`src/rtl/ram.sv`:
```
// 32x32 single-port RAM with synchronous write and combinational read.
// Defining RAM_READ_REG_EN registers the read data with one cycle of latency.
module ram #(
    parameter int DATA_WIDTH = 32,
    parameter int ADDR_WIDTH = 5
) (
    input  logic                  clk,
    input  logic                  ena,
    input  logic                  wena,
    input  logic [ADDR_WIDTH-1:0] addr,
    input  logic [DATA_WIDTH-1:0] data_in,
    output logic [DATA_WIDTH-1:0] data_out,
    input  logic                  rst_n
);

    localparam int DEPTH = 2 ** ADDR_WIDTH;

    logic [DATA_WIDTH-1:0] mem [DEPTH];
    logic                  wr_en;
    logic                  rd_en;
    logic [DATA_WIDTH-1:0] rd_data;

    // An unknown ena/wena falls to the else branch, so mem is never written
    assign wr_en   = ena && wena;
    assign rd_en   = ena && !wena;
    assign rd_data = rd_en ? mem[addr] : '0;

    always_ff @(posedge clk or negedge rst_n) begin
        if (!rst_n) begin
            for (int i = 0; i < DEPTH; i++) begin
                mem[i] <= '0;
            end
        end else if (wr_en) begin
            mem[addr] <= data_in;
        end
    end

`ifdef RAM_READ_REG_EN
    logic [DATA_WIDTH-1:0] rd_q;

    always_ff @(posedge clk or negedge rst_n) begin
        if (!rst_n) begin
            rd_q <= '0;
        end else begin
            rd_q <= rd_data;
        end
    end

    assign data_out = rd_q;
`else
    assign data_out = rst_n ? rd_data : '0;
`endif

endmodule

```
`config.mk`:
```
export PLATFORM = asap7
export DESIGN_NAME = ram
export DESIGN_NICKNAME = d
export VERILOG_FILES = /design/src/rtl/ram.sv
export SDC_FILE = /design/constraint.sdc
export NUM_CORES = 1
export LEC_CHECK = 0
export BUFFER_PORTS_ARGS = -buffer_cell BUFx3_ASAP7_75t_R
export CORE_UTILIZATION = 45
export CORNER = TC
export DETAILED_ROUTE_END_ITERATION = 8
export GPL_TIMING_DRIVEN = 0
export PLACE_DENSITY = 0.71
export SYNTH_ARGS = -nofsm -noshare
export SYNTH_HDL_FRONTEND = slang
export SYNTH_SLANG_ARGS = --single-unit
```
`constraint.sdc`:
```
# times in ps, capacitances in fF
create_clock -name clk -period 280 [get_ports clk]
set_input_delay 28 -clock clk [delete_from_list [all_inputs] [get_ports clk]]
set_output_delay 28 -clock clk [all_outputs]
set_load 1 [all_outputs]
```
==> summary.md, run 1 <==
| Metric | Value |
|---|---|
| Post-Place Setup Slack | `-143 ps` |
| Final Hold Viols | `0` |
| CTS H-Tree Depth | `2` |
| Pins over their slew limit | `146` |
| #FFs+latches synth | `1024` |
| Sequential area share after synthesis | `50.9%` |
| # port buffers | `68` |
| Finished Core Util | `51.9%` |
| Initial Util | `45.2%` |
| LEAKAGE | `626 nW` |
| Die Y | `43.2 um` |
| Largest net degree at the start of global routing | `131` |
| PwrDens | `13200 nW/um^2` |
| Post-Synthesis Cells | `5271` |
| Clk buf depth | `3` |
| Worst Tran Pin Value | `452 ps` |
| Critical path fanouts, max | `2` |
| Status | `complete, but fails checks` |
| Final Cycle Share | `140%` |
| Critical path class | `register to primary output` |
| Fillers | `8463` |
| Most common library cells after synthesis | `DFFASRHQNx1, AO21x1, NOR2x1` |
| Fraction of layout cells with a size suffix above 1 | `22.8%` |
| RePlAce Congestion | `0.661` |
| Max-slew headroom | `-41.3%` |
| CP startpoint kind | `register` |
| First-pass GRT wire length | `32.0 mm` |
| Die Area | `1860 sq um` |
| Core area | `1690 sq um` |
| Routed Antenna Nets | `0` |
| Root Driver | `BUFx8` |
| Yosys top cell area share | `50.9%` |
| Multi-input gate area | `316 sq um` |
| Setup WS post-layout | `-111 ps` |
| Maximum clock frequency | `2560 MHz` |
| Yosys Warn Count | `1` |
| I/O pin cnt | `73` |
| CP Data Required Time | `252 ps` |
| Netlist cell types | `25` |
| Setup Viol. Count Final | `32` |
| Worst vdd ir | `6.52 mV` |
| WP data arrival | `363 ps` |
| Crit. End Element | `primary output` |
| Area Overhead vs Synth | `14.8%` |
| Max-cap violations | `0` |
| Skew-Pair Late Insertion Delay | `114 ps` |
| Avg Synthesized Cell Area | `0.145 sq um` |
| Final setup skew | `0 ps` |
| TritonCTS clock tree | `done` |
| Placed cell area | `828 sq um` |
| Mapped cell area | `762 sq um` |
| Vias | `58100` |
| Number of global-route vias before repair | `48500` |
| Main area contributors after synthesis | `DFFASRHQNx1, AO21x1, NOR2x1, NAND2x1, OA211x2` |
| HPWL after DPL | `17.0 mm` |
| Clock-pin slew of the registers on the worst-case setup and hold paths | `19 ps` |
| Initial DRC Count | `1875` |
| Failing checks | `max-slew violations, negative setup slack` |
| Async set-reset flop share out of synthesis | `100%` |
| M4 wire length | `3.83 mm` |
| Die Wd | `43.2 um` |
| Final #Nets | `6766` |
| Num rows | `152` |
| Most common cell in the netlist | `DFFASRHQNx1` |
| Cell taking the most area after synthesis | `DFFASRHQNx1` |
| Post-Route WL | `22.8 mm` |
| CTS Buf Count | `54` |
| Wl on M2 | `7.19 mm` |
| Drt via density | `8.13` |
| DR WL/cell | `3.19 um` |
| Design Area, Final | `875 sq um` |
| Clk sink count | `1024` |
| Tmin final | `391 ps` |
| Drt pass-1 iters | `6` |
| Routed wl M3 | `11.0 mm` |
| Biggest regs | `mem x1024` |
| Reg with most FFs | `mem` |
| N_diodes | `0` |
| RSZ-0062 raised after global routing | `yes` |
| Max reg flops | `1024` |
| DRC | `0` |
| Congestion Overflow GR | `0` |
| Total track usage | `14.3%` |
| Top FF cell, synth | `DFFASRHQNx1` |
| FF+latch area | `388 sq um` |
| Hold Path Class | `input port to asynchronous set/reset pin` |
## final timing paths
kind	startpoint	to	slack (ps)	cells past startpoint
setup / recovery	mem[721]	data_out[17]	-111	5
hold / removal	rst_n	mem[322]	6	5
setup reg to reg	mem[29]	mem[29]	128	4
hold reg to reg	mem[383]	mem[383]	57	1
max in group asynchronous	rst_n	mem[438]	0.5	6
min in group clk	data_in[24]	mem[632]	6	6
## critical path, stage by stage, from the launching register on
cell and delay [ps]:
DFFASRHQNx1 64, NAND2x1 12, AO33x2 53, OR5x1 54, OA31x2 36, BUFx3 23
## report_power, final
group          total (W)  switching [W]  internal [W]
clock network    0.00311        0.00155       0.00157
logic            0.00271        0.00127       0.00144
registers        0.00572       0.000658       0.00506
total             0.0115        0.00348       0.00807
## layer usage
| metal | part of all wire, % | track usage (%) | up-vias |
|---|---|---|---|
| M7 | 0.088 | 0.107 | - |
| M6 | 0.12 | 0.0530 | 2 |
| M5 | 3.2 | 3.12 | 20 |
| M4 | 17 | 4.25 | 377 |
| M3 | 48 | 28.8 | 5779 |
| M2 | 32 | 34.0 | 32600 |
| M1 | - | - | 19300 |
## repair_timing
action                                  CTS  global route
gates cloned                              3             0
hold buffers                            163             5
pin swaps                               159            15
setup endpoints to repair                32           162
setup buffers                           115            13
endpoints found under the hold margin  1272            81
## per-stage QoR
| stage | TNS (ps) | instances | hold WS, ps | power [W] |
|---|---|---|---|---|
| final | -3222 | 7146 | 5.96 | 0.0115 |
| after detailed placement | -27213 | 6752 | 53.6 | 0.00826 |
| after global routing | -3492 | 7146 | 1.82 | 0.0118 |
| after global placement | -1125350 | 6743 | 56.7 | 0.00834 |
| after floorplan | 0 | 6294 | 6.84 | 0.00780 |
| after CTS | -3325 | 7129 | 0.201 | 0.0115 |
## cells by family (layout without fill, tap and decap cells)
kind of cell | after synthesis | count (layout) | synth area share, %
buf+inv | 890 | 1361 | 7.64
compound gates | 1561 | 1561 | 20.5
flops | 1024 | 1024 | 50.9
simple gates | 1795 | 1795 | 20.9
other cells | 1 | 1024 | 0.00574
## cell type report
cell class	instances	area share, %
well taps	381	1.27
flip-flops and latches	1024	44.4
clock inverters	16	0.153
clock buffers	80	2.37
multi-input cells	3356	36.1
repair buffers	375	3.97
inverters	385	1.93
tie cells	1024	5.12
plain buffers	505	4.73
## cell usage in the layout, fill, tap and decap left out, types with 67 or more instances in the layout
master / count
TIEHIx1: 1024
NOR2x1: 886
OA211x2: 349
INVx1: 383
OR4x1: 67
AO33x2: 67
DFFASRHQNx1: 1024
AND3x1: 79
BUFx3: 303
AO21x1: 1004
NAND2x1: 697
BUFx2: 512
OA21x2: 98
Note: power is estimated with default switching activity, not from simulation.
==> run 2, diff against run 1 <==
CORE_MARGIN = 1   (was unset)
CORE_UTILIZATION = 55   (was 45)
PLACE_DENSITY = 0.81   (was 0.71)
==> run 2 against run 1 <==
  * The flow still finishes with violations (max-slew violations, negative setup slack)
  * Critical path depth grew 1
  * Setup slack improved by 1.8 ps
  * First-iteration DRC count grew 1.0%
  * Via count grew 0.39%
  * Design area is 0.33% lower
  * Critical path type unchanged
==> summary.md, run 2 (synthesized netlist as in run 1, its figures left out) <==
| Metric | Value |
|---|---|
| Initial Util | `55.5% (was 45.2%)` |
| N_diodes | `0 (unchanged)` |
| Biggest regs | `mem x1024 (unchanged)` |
| RSZ-0062 raised after global routing | `yes (unchanged)` |
| Routed Antenna Nets | `0 (unchanged)` |
| Core area | `1370 sq um (was 1690 sq um)` |
| CTS H-Tree Depth | `2 (unchanged)` |
| Failing checks | `max-slew violations, negative setup slack (unchanged)` |
| Drt via density | `8.23 (was 8.13)` |
| Congestion Overflow GR | `0 (unchanged)` |
| Max reg flops | `1024 (unchanged)` |
| Final #Nets | `6737 (was 6766)` |
| PwrDens | `13300 nW/um^2 (was 13200 nW/um^2)` |
| Status | `complete, but fails checks (unchanged)` |
| Fillers | `6746 (was 8463)` |
| Worst vdd ir | `9.15 mV (was 6.52 mV)` |
| LEAKAGE | `624 nW (was 626 nW)` |
| Post-Route WL | `22.2 mm (was 22.8 mm)` |
| Clock-pin slew of the registers on the worst-case setup and hold paths | `19 ps (about the same)` |
| Num rows | `137 (was 152)` |
| DRC | `0 (unchanged)` |
| CP Data Required Time | `252 ps (about the same)` |
| Final setup skew | `0 ps (unchanged)` |
| Pins over their slew limit | `152 (was 146)` |
| Fraction of layout cells with a size suffix above 1 | `22.5% (was 22.8%)` |
| FF+latch area | `388 sq um (unchanged)` |
| Clk sink count | `1024 (unchanged)` |
| Tmin final | `389 ps (was 391 ps)` |
| Final Hold Viols | `0 (unchanged)` |
| Final Cycle Share | `139% (was 140%)` |
| Multi-input gate area | `316 sq um (about the same)` |
| I/O pin cnt | `73 (unchanged)` |
| Reg with most FFs | `mem (unchanged)` |
| Commonest cells after routing, fill and taps aside | `DFFASRHQNx1, TIEHIx1, AO21x1 (unchanged)` |
| DR WL/cell | `3.13 um (was 3.19 um)` |
| Skew-Pair Late Insertion Delay | `110 ps (was 114 ps)` |
| TritonCTS clock tree | `done (unchanged)` |
| Initial DRC Count | `1894 (was 1875)` |
| M4 wire length | `4.19 mm (was 3.83 mm)` |
| Critical path class | `register to primary output (unchanged)` |
| Root Driver | `BUFx8 (unchanged)` |
| Placed Cells | `6714 (was 6752)` |
| Clk buf depth | `3 (unchanged)` |
| Area Overhead vs Synth | `14.4% (was 14.8%)` |
| Critical path fanouts, max | `2 (unchanged)` |
| Die Y | `39.2 um (was 43.2 um)` |
| Non-filler cells, final | `7083 (was 7146)` |
| Crit. End Element | `primary output (unchanged)` |
| Max-cap violations | `0 (unchanged)` |
| Number of global-route vias before repair | `49200 (was 48500)` |
| Drt pass-1 iters | `4 (was 6)` |
| CTS Buf Count | `54 (unchanged)` |
| Max-slew headroom | `-37.7% (was -41.3%)` |
| Routed wl M3 | `10.8 mm (was 11.0 mm)` |
| Setup Viol. Count Final | `212 (was 32)` |
| Worst Tran Pin Value | `441 ps (was 452 ps)` |
| # port buffers | `68 (unchanged)` |
| Total track usage | `16.8% (was 14.3%)` |
| Vias | `58300 (was 58100)` |
| WP data arrival | `361 ps (was 363 ps)` |
| Tot Pwr | `0.0116 W (was 0.0115 W)` |
| Wl on M2 | `6.11 mm (was 7.19 mm)` |
| Largest net degree at the start of global routing | `123 (was 131)` |
| CP startpoint kind | `register (unchanged)` |
| Setup WS post-layout | `-109 ps (was -111 ps)` |
| Die Area | `1540 sq um (was 1860 sq um)` |
| Die Wd | `39.2 um (was 43.2 um)` |
| Maximum clock frequency | `2570 MHz (was 2560 MHz)` |
| RePlAce Congestion | `0.675 (was 0.661)` |
| HPWL after DPL | `16.5 mm (was 17.0 mm)` |
| Hold Path Class | `input port to asynchronous set/reset pin (unchanged)` |
| First-pass GRT wire length | `31.4 mm (was 32.0 mm)` |
-- run 2: cell types whose count changed in the layout (fill, tap and decap cells not counted), moves of 3 or more --
cell,change
BUFx3,-26
BUFx2,-7
INVx4,+6
INVx5,+6
INVx3,-5
BUFx8,-4
INVx6,+3
-- run 2: layer usage --
layer,track usage [%],up-vias,part of all wire [%]
M1,-,19300,-
M2,38.4,32000,28
M4,5.31,474,19
M7,0.187,-,0.13
M5,4.84,29,4.5
M6,0.00400,4,0.14
M3,34.4,6588,49
-- run 2: through the flow --
stage          instance area (sq um)  TNS [ps]  util (%)  hold slack, ps  setup slack [ps]
2_1_floorplan                    807         0         -            6.84              6.05
3_3_place_gp                     823  -1099230      59.9            56.8             -1501
3_5_place_dp                     827    -20086      60.2            38.9             -95.0
4_1_cts                          869     -3261      63.2           0.841              -111
5_1_grt                          872     -3406      63.5            1.87              -116
6_report                         872     -5598      63.5            2.28              -109
-- run 2: worst paths after layout --
check / from / slack, ps / end / cells past startpoint
hold reg to reg: mem[383] / 57 / mem[383] / 1
setup / recovery: mem[18] / -109 / data_out[18] / 6
setup reg to reg: mem[12] / 126 / mem[12] / 4
min in group clk: data_in[17] / 8 / mem[625] / 6
max in group asynchronous: rst_n / -22 / mem[891] / 7
hold / removal: rst_n / 2 / mem[226] / 5
-- run 2: cell type report --
cell class                 count  share of cell area, %
buffer                       505                   4.76
clock buffer                  74                   2.36
clock inverter                26                  0.309
inverter                     385                   1.94
multi-input combinational   3356                   36.2
sequential                  1024                   44.5
tap                          343                   1.15
tie                         1024                   5.14
timing repair buffer         346                   3.62
-- run 2: repair_timing --
| action | in CTS | in global routing |
|---|---|---|
| gates cloned | 0 | 1 |
| endpoints found under the setup margin | 32 | 81 |
| endpoints found under the hold margin | 1280 | 1 |
| setup buffers | 73 | 29 |
| pin swaps | 144 | 6 |
| hold buffers | 165 | 1 |
-- run 2: critical path, stage by stage, from the launching register on --
cell         delay [ps]
DFFASRHQNx1          63
NAND2x1              12
OA211x2              36
AO21x1               22
OR5x1                52
OA31x2               35
BUFx3                23
-- run 2: power by group --
| part | internal, W | switching (W) |
|---|---|---|
| Sequential | 0.00506 | 0.000671 |
| Clock | 0.00160 | 0.00160 |
| Combinational | 0.00142 | 0.00127 |
| Total | 0.00807 | 0.00353 |
==> run 3, diff against run 2 <==
--- a/config.mk
+++ b/config.mk
@@ -13,4 +13,5 @@
 export GPL_TIMING_DRIVEN = 0
 export PLACE_DENSITY = 0.81
+export REMOVE_ABC_BUFFERS = 1
 export SYNTH_ARGS = -nofsm -noshare
 export SYNTH_HDL_FRONTEND = slang
==> constraint.sdc (replaced) <==
# times in ps, capacitances in fF
create_clock -name clk -period 280 [get_ports clk]
set_input_delay 28 -clock clk [delete_from_list [all_inputs] [get_ports clk]]
set_output_delay 28 -clock clk [all_outputs]
set_load 5 [all_outputs]
==> run 3 against run 2 <==
  * The run still ends with max-slew violations, negative setup slack unresolved
  * Critical path depth grew 3
  * Flip-flop and latch count is the same
  * Setup slack lost 11 ps
  * First-iteration DRC count grew 25%
  * Register-to-register slack lost 11 ps
  * Sequential power is essentially flat
  * Via count shrank 2.3%
  * Total power shrank 0.14%
==> summary.md, run 3 (synthesized netlist as in run 1, its figures left out) <==
| Metric | Value |
|---|---|
| Biggest regs | `mem x1024 (unchanged)` |
| Largest net degree at the start of global routing | `136 (was 123)` |
| Worst Tran Pin Value | `391 ps (was 441 ps)` |
| Fillers | `5624 (was 6746)` |
| WP data arrival | `372 ps (was 361 ps)` |
| Post-Route WL | `21.4 mm (was 22.2 mm)` |
| Critical path fanouts, max | `16 (was 2)` |
| Design Area, Final | `891 sq um (was 872 sq um)` |
| Worst vdd ir | `8.92 mV (was 9.15 mV)` |
| Final hold slack | `0.591 ps (was 2.28 ps)` |
| Final #Nets | `6434 (was 6737)` |
| Vias | `57000 (was 58300)` |
| Post-Place Setup Slack | `-352 ps (was -95.0 ps)` |
| Initial Util | `55.5% (unchanged)` |
| Non-filler cells, final | `6780 (was 7083)` |
| Placed Cells | `6397 (was 6714)` |
| Fraction of layout cells with a size suffix above 1 | `19.9% (was 22.5%)` |
| Wl on M2 | `5.54 mm (was 6.11 mm)` |
| First-pass GRT wire length | `29.5 mm (was 31.4 mm)` |
| RePlAce Congestion | `0.552 (was 0.675)` |
| Routed Antenna Nets | `0 (unchanged)` |
| Max reg flops | `1024 (unchanged)` |
| Crit. End Element | `primary output (unchanged)` |
| CTS H-Tree Depth | `2 (unchanged)` |
| Total track usage | `15.4% (was 16.8%)` |
| HPWL after DPL | `11.9 mm (was 16.5 mm)` |
| Die Y | `39.2 um (unchanged)` |
| Root Driver | `BUFx8 (unchanged)` |
| RR Endpoint | `mem[30] (was mem[12])` |
| # port buffers | `72 (was 68)` |
| Hold Path Class | `input port to asynchronous set/reset pin (unchanged)` |
| Tmin final | `400 ps (was 389 ps)` |
| Clk buf depth | `3 (unchanged)` |
| Final Hold Viols | `0 (unchanged)` |
| Critical path class | `input port to primary output (was register to primary output)` |
| TritonCTS clock tree | `done (unchanged)` |
| Num rows | `137 (unchanged)` |
| Commonest cells after routing, fill and taps aside | `DFFASRHQNx1, TIEHIx1, AO21x1 (unchanged)` |
| LEAKAGE | `709 nW (was 624 nW)` |
| Initial DRC Count | `2365 (was 1894)` |
| Clk sink count | `1024 (unchanged)` |
| Number of global-route vias before repair | `48400 (was 49200)` |
| Drt pass-1 iters | `4 (unchanged)` |
| Setup Viol. Count Final | `127 (was 212)` |
| Setup WS post-layout | `-120 ps (was -109 ps)` |
| Final Cycle Share | `143% (was 139%)` |
| Die Wd | `39.2 um (unchanged)` |
| Maximum clock frequency | `2500 MHz (was 2570 MHz)` |
| DRC | `0 (unchanged)` |
| DR WL/cell | `3.15 um (was 3.13 um)` |
| Status | `complete, but fails checks (unchanged)` |
| Die Area | `1540 sq um (unchanged)` |
| Pins over their slew limit | `56 (was 152)` |
| PwrDens | `13000 nW/um^2 (was 13300 nW/um^2)` |
| Reg with most FFs | `mem (unchanged)` |
| Drt via density | `8.41 (was 8.23)` |
| Uppermost layer routed | `M7 (unchanged)` |
| Congestion Overflow GR | `0 (unchanged)` |
| Clock-pin slew of the registers on the worst-case setup and hold paths | `22 ps (was 19 ps)` |
| Max-slew headroom | `-22.2% (was -37.7%)` |
| Skew-Pair Late Insertion Delay | `112 ps (was 110 ps)` |
| I/O pin cnt | `73 (unchanged)` |
| Max-cap violations | `0 (unchanged)` |
| M4 wire length | `4.16 mm (was 4.19 mm)` |
| Worst reg2reg startpoint | `mem[30] (was mem[12])` |
| Core area | `1370 sq um (unchanged)` |
| Placed cell area | `825 sq um (was 827 sq um)` |
| Routed wl M3 | `10.5 mm (was 10.8 mm)` |
| CTS Buf Count | `53 (was 54)` |
| CP Data Required Time | `252 ps (about the same)` |
| CP startpoint kind | `input port (was register)` |
| Final setup skew | `0 ps (unchanged)` |
| Flop-to-flop setup slack | `115 ps (was 126 ps)` |
| Area Overhead vs Synth | `16.9% (was 14.4%)` |
| Failing checks | `max-slew violations, negative setup slack (unchanged)` |
| RSZ-0062 raised after global routing | `yes (unchanged)` |
| N_diodes | `0 (unchanged)` |
| FF-to-FF path depth | `4 (unchanged)` |
| Tot Pwr | `0.0116 W (about the same)` |
==> run 3: cell types whose count changed in the layout (fill, tap and decap cells not counted), sizes merged <==
cell  previous run  this run
AND2            14        15
BUF            925       623
AND4            19        20
INV            410       407
==> run 3: power breakdown <==
group          switching, W  internal, W  total, W
Combinational       0.00124      0.00143   0.00267
Clock               0.00157      0.00161   0.00317
Sequential         0.000696      0.00506   0.00575
Total               0.00350      0.00809    0.0116
==> run 3: stage by stage <==
stage / setup TNS (ps) / utilization [%]
3_5_place_dp: -237722 / 60.0
5_1_grt: -5755 / 64.9
2_1_floorplan: -262602 / -
4_1_cts: -3456 / 64.1
6_report: -3701 / 64.9
3_3_place_gp: -3616650 / 56.9
==> run 3: repair_timing <==
action                                  in CTS  in global routing
hold buffers                                82                  0
pin swaps                                  105                 27
endpoints found under the hold margin     1266                  0
setup buffers                               95                 61
endpoints found under the setup margin    1056                408
gates cloned                                40                 17
==> run 3: worst max path at each step <==
stage,to,from,slack [ps],cells past startpoint
2_1_floorplan,mem[448],addr[1],-507,4
3_3_place_gp,mem[869],addr[1],-3557,6
3_5_place_dp,mem[808],addr[1],-352,11
4_1_cts,data_out[9],mem[9],-116,6
5_1_grt,data_out[23],mem[23],-122,6
6_report,data_out[23],addr[4],-120,9
==> run 3: critical path: stages <==
cell    delay (ps)
BUFx3           35
INVx3           28
AND3x4          44
BUFx6f          29
BUFx6f          24
AO33x2          45
OR5x1           58
OA31x2          37
BUFx6f          26
==> run 3: layer usage <==
layer | up-vias | GRT usage, %
M1 | 18700 | -
M4 | 826 | 4.32
M6 | 27 | 0.00400
M7 | - | 0.249
M2 | 30800 | 35.7
M5 | 68 | 4.46
M3 | 6575 | 31.4
==> run 3: final cells by class <==
type                       instances  area [sq um]  share of cell area (%)
clock buffer                      78          21.0                    2.35
clock inverter                    21          1.85                   0.208
inverter                         385          17.4                    1.96
multi-input combinational       3358           321                    36.0
sequential                      1024           388                    43.5
tap                              343          10.0                    1.12
tie                             1024          44.8                    5.02
timing repair buffer             545          87.5                    9.81
timing repair inverter             2         0.233                  0.0262
